<file path="src/rtl/seq_alu_pkg.sv">
// seq_alu_pkg: opcode, error-code and FSM state constants shared by the
// sequential ALU and its divider core.
package seq_alu_pkg;

  // Opcodes; 5..15 are invalid
  localparam logic [3:0] OP_ADD = 4'd0;
  localparam logic [3:0] OP_SUB = 4'd1;
  localparam logic [3:0] OP_MUL = 4'd2;
  localparam logic [3:0] OP_DIV = 4'd3;
  localparam logic [3:0] OP_MOD = 4'd4;

  // Error codes reported alongside the result
  localparam logic [1:0] ERR_OK   = 2'b00;
  localparam logic [1:0] ERR_OVF  = 2'b01;
  localparam logic [1:0] ERR_DIV0 = 2'b10;
  localparam logic [1:0] ERR_INV  = 2'b11;

  // FSM states
  localparam logic [1:0] S_IDLE = 2'd0;
  localparam logic [1:0] S_CALC = 2'd1;
  localparam logic [1:0] S_FIX  = 2'd2;
  localparam logic [1:0] S_DONE = 2'd3;

endpackage

</file>
<file path="src/rtl/seq_udiv_core.sv">
// seq_udiv_core: unsigned restoring divider, one quotient bit per step.
// Ports:
//   clk, rst    clock, synchronous active-high reset
//   load        capture dividend/divisor, clear step counter
//   step        perform one restoring iteration
//   dividend    WIDTH-bit unsigned dividend
//   divisor     WIDTH-bit unsigned divisor (nonzero when stepped)
//   step_cnt    number of steps done since load
//   quotient    quotient, valid after WIDTH steps
//   remainder   remainder, valid after WIDTH steps
module seq_udiv_core #(
  parameter int unsigned WIDTH = 16,
  parameter int unsigned CW    = $clog2(WIDTH)
) (
  input  logic             clk,
  input  logic             rst,
  input  logic             load,
  input  logic             step,
  input  logic [WIDTH-1:0] dividend,
  input  logic [WIDTH-1:0] divisor,
  output logic [CW-1:0]    step_cnt,
  output logic [WIDTH-1:0] quotient,
  output logic [WIDTH-1:0] remainder
);

  logic [WIDTH-1:0] quo_q, quo_d;
  logic [WIDTH-1:0] rem_q, rem_d;
  logic [WIDTH-1:0] dvsr_q, dvsr_d;
  logic [CW-1:0]    cnt_q, cnt_d;
  logic [WIDTH:0]   rem_sh_c;
  logic [WIDTH:0]   diff_c;

  // Partial remainder shifted left with the next dividend bit; trial subtract.
  // rem_sh < 2*divisor, so bit WIDTH of the difference is a valid sign.
  assign rem_sh_c = {rem_q, quo_q[WIDTH-1]};
  assign diff_c   = rem_sh_c - {1'b0, dvsr_q};

  always_comb begin
    quo_d  = quo_q;
    rem_d  = rem_q;
    dvsr_d = dvsr_q;
    cnt_d  = cnt_q;
    if (load) begin
      quo_d  = dividend;
      rem_d  = '0;
      dvsr_d = divisor;
      cnt_d  = '0;
    end else if (step) begin
      cnt_d = cnt_q + CW'(1);
      if (!diff_c[WIDTH]) begin
        rem_d = diff_c[WIDTH-1:0];
        quo_d = {quo_q[WIDTH-2:0], 1'b1};
      end else begin
        rem_d = rem_sh_c[WIDTH-1:0];
        quo_d = {quo_q[WIDTH-2:0], 1'b0};
      end
    end
  end

  always_ff @(posedge clk) begin
    if (rst) begin
      quo_q  <= '0;
      rem_q  <= '0;
      dvsr_q <= '0;
      cnt_q  <= '0;
    end else begin
      quo_q  <= quo_d;
      rem_q  <= rem_d;
      dvsr_q <= dvsr_d;
      cnt_q  <= cnt_d;
    end
  end

  assign step_cnt  = cnt_q;
  assign quotient  = quo_q;
  assign remainder = rem_q;

endmodule

</file>
<file path="src/rtl/seq_alu.sv">
// seq_alu: multi-cycle signed ALU (add, sub, mul, div, mod) with a
// start/busy/done handshake. Mul is inline shift-add; div/mod use seq_udiv_core.
// Ports:
//   clk, rst   clock, synchronous active-high reset
//   start      request, accepted when idle or in the done cycle
//   op_code    0 add, 1 sub, 2 mul, 3 div, 4 mod, others invalid
//   input1/2   signed operands, sampled at accept
//   busy       operation in progress (CALC/FIX)
//   done       one-cycle pulse, output1/err_code updated
//   output1    2*WIDTH signed result, held until next done
//   err_code   00 ok, 01 overflow, 10 divide-by-zero, 11 invalid
module seq_alu
  import seq_alu_pkg::*;
#(
  parameter int unsigned WIDTH = 16
) (
  input  logic               clk,
  input  logic               rst,
  input  logic               start,
  input  logic [3:0]         op_code,
  input  logic [WIDTH-1:0]   input1,
  input  logic [WIDTH-1:0]   input2,
  output logic               busy,
  output logic               done,
  output logic [2*WIDTH-1:0] output1,
  output logic [1:0]         err_code
);

  localparam int unsigned CW = $clog2(WIDTH);
  localparam int unsigned RW = 2 * WIDTH;

  logic [1:0]       state_q, state_d;
  logic [3:0]       op_q, op_d;
  logic             neg_q, neg_d;
  logic             a_neg_q, a_neg_d;
  logic [RW-1:0]    acc_q, acc_d;
  logic [RW-1:0]    mcand_q, mcand_d;
  logic [WIDTH-1:0] mplier_q, mplier_d;
  logic             busy_q, busy_d;
  logic             done_q, done_d;
  logic [RW-1:0]    out_q, out_d;
  logic [1:0]       err_q, err_d;

  logic             accept_c;
  logic             div_load_c;
  logic             div_step_c;
  logic [WIDTH-1:0] a_mag_c;
  logic [WIDTH-1:0] b_mag_c;
  logic [WIDTH:0]   sum_c;
  logic [WIDTH:0]   dif_c;
  logic [CW-1:0]    step_cnt;
  logic [WIDTH-1:0] quo;
  logic [WIDTH-1:0] rem;
  logic [RW-1:0]    quo_ext_c;
  logic [RW-1:0]    rem_ext_c;

  // Magnitudes read as unsigned: |-2^(WIDTH-1)| = 2^(WIDTH-1) fits without wrap
  assign a_mag_c = input1[WIDTH-1] ? -input1 : input1;
  assign b_mag_c = input2[WIDTH-1] ? -input2 : input2;

  // One extra bit keeps add/sub exact; overflow when the top two bits differ
  assign sum_c = {input1[WIDTH-1], input1} + {input2[WIDTH-1], input2};
  assign dif_c = {input1[WIDTH-1], input1} - {input2[WIDTH-1], input2};

  assign quo_ext_c = {{WIDTH{1'b0}}, quo};
  assign rem_ext_c = {{WIDTH{1'b0}}, rem};

  assign accept_c = start && (state_q == S_IDLE || state_q == S_DONE);

  seq_udiv_core #(.WIDTH(WIDTH), .CW(CW)) u_div (
    .clk       (clk),
    .rst       (rst),
    .load      (div_load_c),
    .step      (div_step_c),
    .dividend  (a_mag_c),
    .divisor   (b_mag_c),
    .step_cnt  (step_cnt),
    .quotient  (quo),
    .remainder (rem)
  );

  // Next-state, datapath and output logic
  always_comb begin
    state_d    = state_q;
    op_d       = op_q;
    neg_d      = neg_q;
    a_neg_d    = a_neg_q;
    acc_d      = acc_q;
    mcand_d    = mcand_q;
    mplier_d   = mplier_q;
    out_d      = out_q;
    err_d      = err_q;
    div_load_c = 1'b0;
    div_step_c = 1'b0;

    case (state_q)
      S_IDLE, S_DONE: begin
        state_d = S_IDLE;
        if (accept_c) begin
          op_d    = op_code;
          neg_d   = input1[WIDTH-1] ^ input2[WIDTH-1];
          a_neg_d = input1[WIDTH-1];
          case (op_code)
            OP_ADD: begin
              out_d   = {{(WIDTH-1){sum_c[WIDTH]}}, sum_c};
              err_d   = (sum_c[WIDTH] != sum_c[WIDTH-1]) ? ERR_OVF : ERR_OK;
              state_d = S_DONE;
            end
            OP_SUB: begin
              out_d   = {{(WIDTH-1){dif_c[WIDTH]}}, dif_c};
              err_d   = (dif_c[WIDTH] != dif_c[WIDTH-1]) ? ERR_OVF : ERR_OK;
              state_d = S_DONE;
            end
            OP_MUL: begin
              // Divider load also clears the shared step counter
              div_load_c = 1'b1;
              acc_d      = '0;
              mcand_d    = {{WIDTH{1'b0}}, a_mag_c};
              mplier_d   = b_mag_c;
              state_d    = S_CALC;
            end
            OP_DIV, OP_MOD: begin
              if (input2 == '0) begin
                out_d   = '0;
                err_d   = ERR_DIV0;
                state_d = S_DONE;
              end else begin
                div_load_c = 1'b1;
                state_d    = S_CALC;
              end
            end
            default: begin
              out_d   = '0;
              err_d   = ERR_INV;
              state_d = S_DONE;
            end
          endcase
        end
      end

      S_CALC: begin
        // One multiplier bit and one divider bit per cycle, WIDTH cycles
        div_step_c = 1'b1;
        if (mplier_q[0]) begin
          acc_d = acc_q + mcand_q;
        end
        mcand_d  = mcand_q << 1;
        mplier_d = mplier_q >> 1;
        if (step_cnt == CW'(WIDTH - 1)) begin
          state_d = S_FIX;
        end
      end

      S_FIX: begin
        // Apply result signs to the unsigned magnitudes
        state_d = S_DONE;
        err_d   = ERR_OK;
        case (op_q)
          OP_MUL: out_d = neg_q ? -acc_q : acc_q;
          OP_DIV: begin
            out_d = neg_q ? -quo_ext_c : quo_ext_c;
            // A positive quotient of 2^(WIDTH-1) only arises from MIN / -1
            if (!neg_q && quo[WIDTH-1]) begin
              err_d = ERR_OVF;
            end
          end
          OP_MOD: out_d = a_neg_q ? -rem_ext_c : rem_ext_c;
          default: out_d = '0;
        endcase
      end

      default: state_d = S_IDLE;
    endcase

    busy_d = (state_d == S_CALC) || (state_d == S_FIX);
    done_d = (state_d == S_DONE);
  end

  always_ff @(posedge clk) begin
    if (rst) begin
      state_q  <= S_IDLE;
      op_q     <= '0;
      neg_q    <= 1'b0;
      a_neg_q  <= 1'b0;
      acc_q    <= '0;
      mcand_q  <= '0;
      mplier_q <= '0;
      busy_q   <= 1'b0;
      done_q   <= 1'b0;
      out_q    <= '0;
      err_q    <= ERR_OK;
    end else begin
      state_q  <= state_d;
      op_q     <= op_d;
      neg_q    <= neg_d;
      a_neg_q  <= a_neg_d;
      acc_q    <= acc_d;
      mcand_q  <= mcand_d;
      mplier_q <= mplier_d;
      busy_q   <= busy_d;
      done_q   <= done_d;
      out_q    <= out_d;
      err_q    <= err_d;
    end
  end

  assign busy     = busy_q;
  assign done     = done_q;
  assign output1  = out_q;
  assign err_code = err_q;

endmodule

</file>
<file path="config.mk">
export PLATFORM = ihp-sg13g2
export DESIGN_NAME = seq_alu
export DESIGN_NICKNAME = d
export VERILOG_FILES = /design/src/rtl/seq_alu_pkg.sv /design/src/rtl/seq_udiv_core.sv /design/src/rtl/seq_alu.sv
export SDC_FILE = /design/constraint.sdc
export NUM_CORES = 1
export LEC_CHECK = 0
export BUFFER_PORTS_ARGS = -buffer_cell sg13g2_buf_2
export CAP_MARGIN = 0
export CORE_ASPECT_RATIO = 1.75
export CORE_UTILIZATION = 45
export DETAILED_ROUTE_END_ITERATION = 10
export GPL_TIMING_DRIVEN = 0
export PLACE_DENSITY = 0.74
export SLEW_MARGIN = 25
export SYNTH_ARGS = -nofsm -noshare
export SYNTH_HDL_FRONTEND = slang
export SYNTH_SLANG_ARGS = --single-unit
</file>
<file path="constraint.sdc">
create_clock -name clk -period 4.3 [get_ports clk]
set_input_delay 0.43 -clock clk [delete_from_list [all_inputs] [get_ports clk]]
set_output_delay 0.43 -clock clk [all_outputs]
set_load 0.01 [all_outputs]
</file>
==> flow_summary.ini, run 1 <==
[outcome]
status = finished, violations left
violations = fanout limit

[floorplanning]
ioPinCount = 75
start_util_pct = 45.3
die_h_um = 366
coreArea_mm2 = 0.0620
die_w_um = 224
rows = 87
dieArea_mm2 = 0.0819
n_tap_cell = 0

[yosys]
syn_area_per_cell_um2 = 13.0
seq_area_frac_synth_pct = 30.7
ys_ff_latch = 176
yosysTopAreaCell = dfrbpq_1
synth_area_leaders = dfrbpq_1 (31%), o21ai_1 (7.7%), a21oi_1 (6.3%), nand2_1 (6.1%), xnor2_1 (5.6%)
netlist.area_leader.share_pct = 30.7
syn-instance-count = 2163
syn_area_mm2 = 0.0281
ys_types = 41
synth_flop_cell = dfrbpq_1
yosysWarningCount = 1

[clock_network]
numCtsBuffers = 49
clock_sinks = 176
clock-root-buffer = buf_16
path_clk_slew_ns = 0.02
ctsResizeCount = 0
cts.hold.buffers_added = 0
h-tree-depth = 5
clockBufferDepth = 3
clk_latency_ns = 0.30
tritoncts = done
cts_setup_buffers = 0

[global_route]
antenna_found_initial = 0
grt_pass1_wl_mm = 117
grt_max_degree = 17
gr-total-overflow = 0
grt_pass1_vias = 15100
grt_util_all_layers_pct = 12.8

[worst_setup_path]
crit_arrival_ns = 3.43
end_kind = flip-flop
cp_cell_sequence = buf_8, buf_1, nor4_2, nor2b_2, nand4_1, nor3_2, nand3_1, o21ai_1, a21oi_2, nand2b_2, buf_8, buf_1, and2_1, buf_8, buf_1, o21ai_1, buf_4, buf_8, buf_1, a21oi_1, nor2_1
cp.required_ns = 4.47
regToRegStartpoint = acc_q[0]
critPathMaxFanout = 8
worst_path_max_delay_cell = nand4_1
worstSetupStartpointType = input pin
startpoint = input2[0]
worstSetupPathType = in2reg
crit_path_max_incr_delay_ns = 0.24

[drt]
drt-metal2-wl_mm = 40.2
dr_wl_metal3_mm = 25.2
wl_metal4_mm = 15.0
initialDrtViolationCount = 1799
drtPass1Iterations = 5
wl_mm = 80.4
vias = 17200
top_layer_used = Metal5
wl_per_cell_um = 31.3
post-route-drc-count = 0
vias_per_cell = 6.71
antenna_left = 0

[sta]
worst_pin_slew_ns = 0.618
drv_slew = 0
hold_viol_final = 0
whs_ns = 0.296
fmax_ghz = 0.307
timing.slew.headroom_pct = 75.4
setup_viol = 0
clock_skew_ns = 0.00976
finalCritPeriodShare_pct = 75.9
drv_fanout = 1
finalSetupTns_ns = 0
rsz0062_at_grt = false
min_period_ns = 3.26

[power_and_ir_drop]
p_per_area_mw_per_mm2 = 167
ir_worst_vdd_mv = 8.09
leakagePower_nw = 2010

[placed_design]
io_buffer_count = 36
gp_congestion = 0.621
place_hpwl_mm = 66.8

[cells_and_area]
layout-drive-gt1-share_pct = 9.03
n_fill_cell = 3597
syn2layout_area_growth_pct = 17.3
num_antenna_cells = 0
num-nets-final = 2595

[hold_path]
min-delay-start = mplier_q[5]
hp-class = reg2reg

[job]
drv_cap = 0
==> final cells by class <==
class	count	area, µm²	area share (%)
inverters	66	365	1.11
flip-flops and latches	176	8620	26.1
multi-input cells	1610	15800	47.9
plain buffers	310	3340	10.1
clock buffers	49	2220	6.74
clock inverters	16	87.1	0.264
repair buffers	167	1280	3.87
tie cells	176	1280	3.87
==> per-layer routing <==
metal	global-route usage (%)	vias up
Metal4	4.86	34
Metal3	13.9	1315
Metal1	-	8023
Metal2	35.7	7870
Metal5	0	-
==> where the power goes <==
part | internal (W) | switching (W)
Sequential | 0.00229 | 0.0000162
Clock | 0.00166 | 0.000676
Combinational | 0.000318 | 0.000532
Total | 0.00427 | 0.00122
==> final timing paths <==
path,end,slack [ns],cells past startpoint
min,mplier_q[4],0.30,2
max,u_div.quotient[12],1.04,21
min reg2reg,mplier_q[4],0.30,2
max reg2reg,acc_q[31],1.39,17
==> synthesized netlist by cell type (2+ instances only) <==
cell / count
o21ai_1: 240
nand2_1: 237
buf_1: 202
a21oi_1: 196
nor2_1: 196
dfrbpq_1: 176
xnor2_1: 109
nand2b_1: 70
inv_1: 63
a22oi_1: 62
nor3_1: 62
nand3_1: 58
xor2_1: 53
buf_2: 46
nor2b_1: 44
buf_8: 38
and2_1: 37
a221oi_1: 27
nor4_1: 26
or2_1: 26
a21o_1: 25
or3_1: 21
nand3b_1: 19
nand4_1: 19
buf_4: 17
and3_1: 15
nor3_2: 13
mux2_1: 12
and4_1: 11
or4_1: 9
buf_16: 7
a21oi_2: 5
nand2b_2: 5
nor2b_2: 4
nor4_2: 4
inv_2: 3
nor2_2: 2
==> registers in the layout (all words and copies together) (netlist names), 2 cells and up <==
| register | cells |
|---|---|
| u_div.quotient | 16 |
| u_div.step_cnt | 4 |
| err_code | 2 |
| u_div.dvsr_q | 16 |
| state_q | 2 |
| output1 | 32 |
| op_q | 4 |
| acc_q | 32 |
| mplier_q | 16 |
| mcand_q | 32 |
| u_div.remainder | 16 |
==> cell families after synthesis <==
group / count (synthesis) / synth area share [%]
buffers and inverters: 376 / 13.2
AO/OA/AOI/OAI: 555 / 19.2
multiplexers: 12 / 0.774
other: 1 / 0.0258
AND/OR/NAND/NOR: 881 / 27.7
XOR/XNOR: 162 / 8.36
flip-flops: 176 / 30.7
==> through the flow <==
step	total power [W]	cells	area, µm²	util [%]	setup slack (ns)
4_1_cts	0.00548	2570	33000	53.2	1.11
2_1_floorplan	0.00289	2338	29400	-	2.00
5_1_grt	0.00564	2570	33000	53.2	0.922
6_report	0.00550	2570	33000	53.2	1.04
3_5_place_dp	0.00315	2505	30700	49.4	0.789
3_3_place_gp	0.00309	2374	29700	47.9	1.60
==> layout by cell type, fill, tap and decap left out, types with 5 or more instances in the layout <==
cell type,Yosys,final
buf_1,202,333
o21ai_1,240,240
nand2_1,237,237
a21oi_1,196,196
nor2_1,196,196
dfrbpq_1,176,176
tiehi,1,176
xnor2_1,109,109
buf_2,46,82
inv_1,63,79
nand2b_1,70,70
a22oi_1,62,62
nor3_1,62,62
nand3_1,58,58
buf_16,7,56
xor2_1,53,53
nor2b_1,44,44
buf_8,38,38
and2_1,37,37
a221oi_1,27,27
or2_1,26,26
nor4_1,26,26
a21o_1,25,25
or3_1,21,21
nand3b_1,19,19
nand4_1,19,19
buf_4,17,17
and3_1,15,15
nor3_2,13,13
mux2_1,12,12
and4_1,11,11
or4_1,9,9
a21oi_2,5,5
nand2b_2,5,5
==> critical path, delay by kind of cell <==
| family | cells | cell delay [ns] |
|---|---|---|
| AO/OA/AOI/OAI | 4 | 0.46 |
| buffers and inverters | 9 | 1.22 |
| AND/OR/NAND/NOR | 8 | 1.32 |
Note: power is estimated with default switching activity, not from simulation.
==> run 2, diff against run 1 <==
PLACE_DENSITY = 0.76   (was 0.74)
clock period = 3 ns   (was 4.3 ns; I/O delays follow)
==> flow_summary.ini, run 2 (synthesis gave the netlist of run 1 again) <==
[outcome]
status = finished, violations left
violations = fanout limit

[worst_setup_path]
cp_cell_sequence = buf_8, buf_2, nor4_2, nor2b_2, nand4_1, nor3_2, nand3_1, o21ai_1, a21oi_2, and2_1, buf_1, buf_4, buf_1, nor2_2, buf_8, buf_1, buf_4, buf_1, o21ai_1, nor3_2
critPathMaxFanout = 8
cp.required_ns = 3.16
crit_buf_inv = 9
worst_path_max_delay_cell = nor4_2
worstSetupPathType = in2reg
end_kind = flip-flop
crit_arrival_ns = 3.04
crit_path_max_incr_delay_ns = 0.19
crit_top_cell = buf_1
worstSetupStartpointType = input pin
cp_top_family = simple AND/OR/NAND/NOR gates

[global_route]
antenna_found_initial = 0
grt_pass1_vias = 15300
gr-total-overflow = 0
grt_pass1_wl_mm = 117
grt_max_degree = 17
grt_util_all_layers_pct = 12.8

[clock_network]
numCtsBuffers = 49
path_clk_slew_ns = 0.02
tritoncts = done
h-tree-depth = 5
clk_latency_ns = 0.30
clock-root-buffer = buf_16
cts.hold.buffers_added = 0
clockBufferDepth = 3
clock_sinks = 176

[cells_and_area]
num_antenna_cells = 0
num-nets-final = 2602
final_cell_mix = buf_1 (331), o21ai_1 (240), nand2_1 (237)
fin_cells = 2577
syn2layout_area_growth_pct = 17.6
n_fill_cell = 3639
layout-drive-gt1-share_pct = 9.47
final_common_cell = buf_1

[floorplanning]
rows = 87
coreArea_mm2 = 0.0620
n_tap_cell = 0
dieArea_mm2 = 0.0819
start_util_pct = 45.3
ioPinCount = 75
die_h_um = 366
die_w_um = 224

[power_and_ir_drop]
combPwrFrac_pct = 15.7
p_sw_w = 0.00175
leakagePower_nw = 2000
ir_worst_vdd_mv = 10.5
power.internal_w = 0.00613
clkPwrFrac_pct = 42.3
power_frac_seq_pct = 42.0
p_per_area_mw_per_mm2 = 238
swShare_pct = 22.2

[sta]
drv_fanout = 1
worst_pin_slew_ns = 0.622
whs_ns = 0.262
setup_viol = 0
finalCritPeriodShare_pct = 96.1
clock_skew_ns = 0.0138
timing.slew.headroom_pct = 75.2
drv_slew = 0
hold_viol_final = 0
fmax_ghz = 0.347
min_period_ns = 2.88

[drt]
wl_mm = 80.8
vias = 17200
initialDrtViolationCount = 1811
vias_per_cell = 6.68
antenna_left = 0
post-route-drc-count = 0
wl_per_cell_um = 31.3
drtPass1Iterations = 5

[placed_design]
gp_congestion = 0.594
place_hpwl_mm = 66.9
io_buffer_count = 36
place_inst = 2505

[hold_path]
hp-class = in2reg

[job]
drv_cap = 0
run 2: changes by cell type in the layout (fill, tap and decap cells not counted):
cell     change
nor4_1       -1
a21oi_2      +1
buf_1        -2
nor4_2       +1
nor2_2       +1
a21oi_1      -1
nor2_1       -1
buf_2        +8
buf_4        +1
run 2: layout make-up:
| cell class | count | area (µm²) | area share (%) |
|---|---|---|---|
| clock buffers | 49 | 2220 | 6.72 |
| repair buffers | 174 | 1350 | 4.08 |
| tie cells | 176 | 1280 | 3.86 |
| flip-flops and latches | 176 | 8620 | 26.1 |
| multi-input cells | 1610 | 15800 | 47.8 |
| inverters | 66 | 365 | 1.10 |
| clock inverters | 16 | 87.1 | 0.263 |
| plain buffers | 310 | 3340 | 10.1 |
run 2: worst paths after layout:
check | endpoint | cells after the start | from | slack, ns
max | u_div.remainder[7] | 20 | input2[0] | 0.12
max reg2reg | u_div.remainder[7] | 22 | u_div.remainder[0] | 0.17
min reg2reg | mplier_q[6] | 2 | mplier_q[7] | 0.29
min | op_q[2] | 3 | op_code[2] | 0.26
run 2: worst reg2reg max path: stages (launching register included):
cell and delay (ns):
dfrbpq_1 0.19, buf_8 0.08, buf_1 0.17, nand2b_2 0.09
a221oi_1 0.13, buf_2 0.13, a21oi_2 0.09, o21ai_1 0.19
buf_1 0.13, nand2_2 0.06, or2_1 0.11, buf_1 0.09
a22oi_1 0.10, nor2_1 0.07, a221oi_1 0.18, or3_1 0.15
buf_8 0.08, and2_1 0.10, buf_8 0.09, buf_16 0.07
buf_1 0.17, and4_1 0.21, nor3_2 0.05
run 2: metal layers:
metal	track usage [%]	wire, µm	vias up
Metal5	0	298	-
Metal1	-	-	8002
Metal4	4.81	15400	57
Metal2	36.0	40000	7798
Metal3	13.7	25000	1369
run 2: repair_timing:
action,CTS,global route
gates resized for setup,1,9
pin swaps,1,5
setup endpoints to repair,26,43
setup buffers,1,6
run 2: power by group through the flow:
stage,Combinational (W),Clock (W),Sequential (W)
after detailed placement,0.00119,0,0.00333
after global routing,0.00132,0.00346,0.00331
after floorplan,0.000808,0,0.00333
after global placement,0.00110,0,0.00333
after CTS,0.00119,0.00334,0.00331
final,0.00123,0.00333,0.00331
run 2: per-stage QoR:
step	setup WS, ns	util [%]	instance area, µm²	setup TNS, ns	power (W)
3_5_place_dp	-0.440	49.4	30700	-15.66	0.00452
6_report	0.117	53.3	33100	0	0.00788
2_1_floorplan	0.823	-	29400	0	0.00414
5_1_grt	-0.0193	53.3	33100	-0.0655	0.00809
4_1_cts	0.0173	53.2	33000	0	0.00784
3_3_place_gp	0.383	47.9	29700	0	0.00443
==> run 3, diff against run 2 <==
ABC_AREA = 1   (was default)
CORE_MARGIN = 17   (was default)
PLACE_DENSITY = 0.77   (was 0.76)
==> flow_summary.ini, run 3 <==
[drt]
drtPass1Iterations = 6
vias_per_cell = 6.56
antenna_left = 0
wl_mm = 85.1
initialDrtViolationCount = 2129
post-route-drc-count = 0
vias = 17900
wl_per_cell_um = 31.2

[floorplanning]
die_h_um = 335
die_w_um = 206
n_tap_cell = 0
rows = 79
coreArea_mm2 = 0.0513
ioPinCount = 75
start_util_pct = 45.5
dieArea_mm2 = 0.0691

[cells_and_area]
final_util_pct = 62.7
regArea_mm2 = 0.00863
fin_cells = 2732
final_cell_mix = buf_1 (621), nand2_1 (293), a21oi_1 (232)
num-nets-final = 2757
final_common_cell = buf_1
multi_input_area_mm2 = 0.0129
syn2layout_area_growth_pct = 37.8
layout-drive-gt1-share_pct = 11.5
n_fill_cell = 2572
num_antenna_cells = 0

[worst_setup_path]
worstSetupPathType = reg2reg
reg2reg_to = acc_q[5]
worstSetupStartpointType = flip-flop
end_kind = flip-flop
endpoint = acc_q[5]
reg2regPathDepth = 41
startpoint = acc_q[1]
crit_arrival_ns = 3.60
r2r_setup_slack_ns = -0.44
crit_top_cell = buf_1
critPathMaxFanout = 4
cp.required_ns = 3.17
regToRegStartpoint = acc_q[1]
worst_path_max_delay_cell = dfrbpq_2
crit_path_max_incr_delay_ns = 0.21

[sta]
worst_pin_slew_ns = 0.531
whs_ns = 0.211
drv_fanout = 1
hold_viol_final = 0
fmax_ghz = 0.291
drv_slew = 0
setup_ws_ns = -0.435
setup_viol = 43
timing.slew.headroom_pct = 78.8
finalCritPeriodShare_pct = 115
min_period_ns = 3.44
rsz0062_at_grt = true
clock_skew_ns = 0.0116

[global_route]
grt_pass1_vias = 15400
antenna_found_initial = 0
grt_max_degree = 17
grt_pass1_wl_mm = 118
grt_util_all_layers_pct = 15.5
gr-total-overflow = 0

[yosys]
yosysMostFrequentCell = nand2_1
yosysTopAreaCell = dfrbpq_1
ys_ff_latch = 176
ys_types = 32
seq_area_frac_synth_pct = 36.9
netlist.area_leader.share_pct = 36.9
synth_flop_cell = dfrbpq_1
syn_area_per_cell_um2 = 12.2
synth_area_leaders = dfrbpq_1 (37%), nand2_1 (11%), a21oi_1 (10%), o21ai_1 (6.0%), nor2_1 (5.9%)
syn_area_mm2 = 0.0233
yosysWarningCount = 1
syn-instance-count = 1910
synthTopCellsByCount = nand2_1 (342), a21oi_1 (264), inv_1 (200)

[placed_design]
gp_congestion = 0.520
post-place-ws_ns = -0.657
io_buffer_count = 60
place_hpwl_mm = 57.3
place_inst = 2232

[clock_network]
tritoncts = done
clock-root-buffer = buf_16
h-tree-depth = 5
cts.hold.buffers_added = 0
path_clk_slew_ns = 0.02
clockBufferDepth = 3
numCtsBuffers = 49
clk_latency_ns = 0.30
clock_sinks = 176

[hold_path]
hp-class = in2reg

[job]
drv_cap = 0

[power_and_ir_drop]
p_per_area_mw_per_mm2 = 316
ir_worst_vdd_mv = 7.86
leakagePower_nw = 1420

[outcome]
violations = fanout limit, setup timing
status = finished, violations left
==> run 3: worst max-delay path, delay by kind of cell (launching register included) <==
kind                   cells  cell delay, ns
flip-flops                 1            0.21
buffers and inverters     33            2.36
AO/OA/AOI/OAI              3            0.25
AND/OR/NAND/NOR            5            0.47
==> run 3: worst min-delay path by stage <==
stage	start	endpoint	slack (ns)	depth (start not counted)
floorplan	u_div.dvsr_q[11]	u_div.dvsr_q[11]	0.28	2
global placement	output1[3]	output1[3]	0.28	2
detailed placement	output1[3]	output1[3]	0.29	2
CTS	op_code[3]	op_q[3]	0.17	3
global route	op_code[2]	op_q[2]	0.16	3
finish	op_code[3]	op_q[3]	0.21	3
==> run 3: logic make-up after synthesis <==
kind of cell / count (synthesis) / synth area share (%)
other: 1 / 0.0311
buffers and inverters: 351 / 9.85
AND/OR/NAND/NOR: 792 / 27.4
XOR/XNOR: 80 / 4.98
flip-flops: 176 / 36.9
AO/OA/AOI/OAI: 510 / 20.8
==> run 3: cell type report <==
class                           count  area share (%)
Multi-Input combinational cell   1382            40.0
Clock buffer                       49            6.91
Clock inverter                     16           0.271
Inverter                          203            3.55
Sequential cell                   176            26.8
Tie cell                          176            3.97
Buffer                            144            3.91
Timing Repair Buffer              586            14.6
==> run 3: what timing repair did <==
action                     CTS  global route
gates resized for setup     34           149
setup endpoints to repair   44            71
setup buffers              356           216
pin swaps                   29            90
==> run 3: layer usage <==
| layer | routed length [µm] | track usage (%) | vias to the layer above |
|---|---|---|---|
| Metal2 | 35400 | 38.4 | 7937 |
| Metal1 | - | - | 7859 |
| Metal3 | 26000 | 16.9 | 1985 |
| Metal5 | 502 | 0 | - |
| Metal4 | 23300 | 10.2 | 141 |
==> run 3: where the power goes <==
part,switching (W),internal (W)
registers,0.0000574,0.00343
logic,0.00185,0.00147
clock network,0.000962,0.00238
total,0.00287,0.00728
==> run 3: stage by stage <==
stage	cell area (µm²)	total power, W	setup TNS, ns
6_report	32200	0.0102	-4.87
5_1_grt	32200	0.0105	-11.84
4_1_cts	30700	0.00915	-0.0426
3_5_place_dp	25800	0.00538	-21.15
3_3_place_gp	25200	0.00522	-7.26
2_1_floorplan	24600	0.00478	0
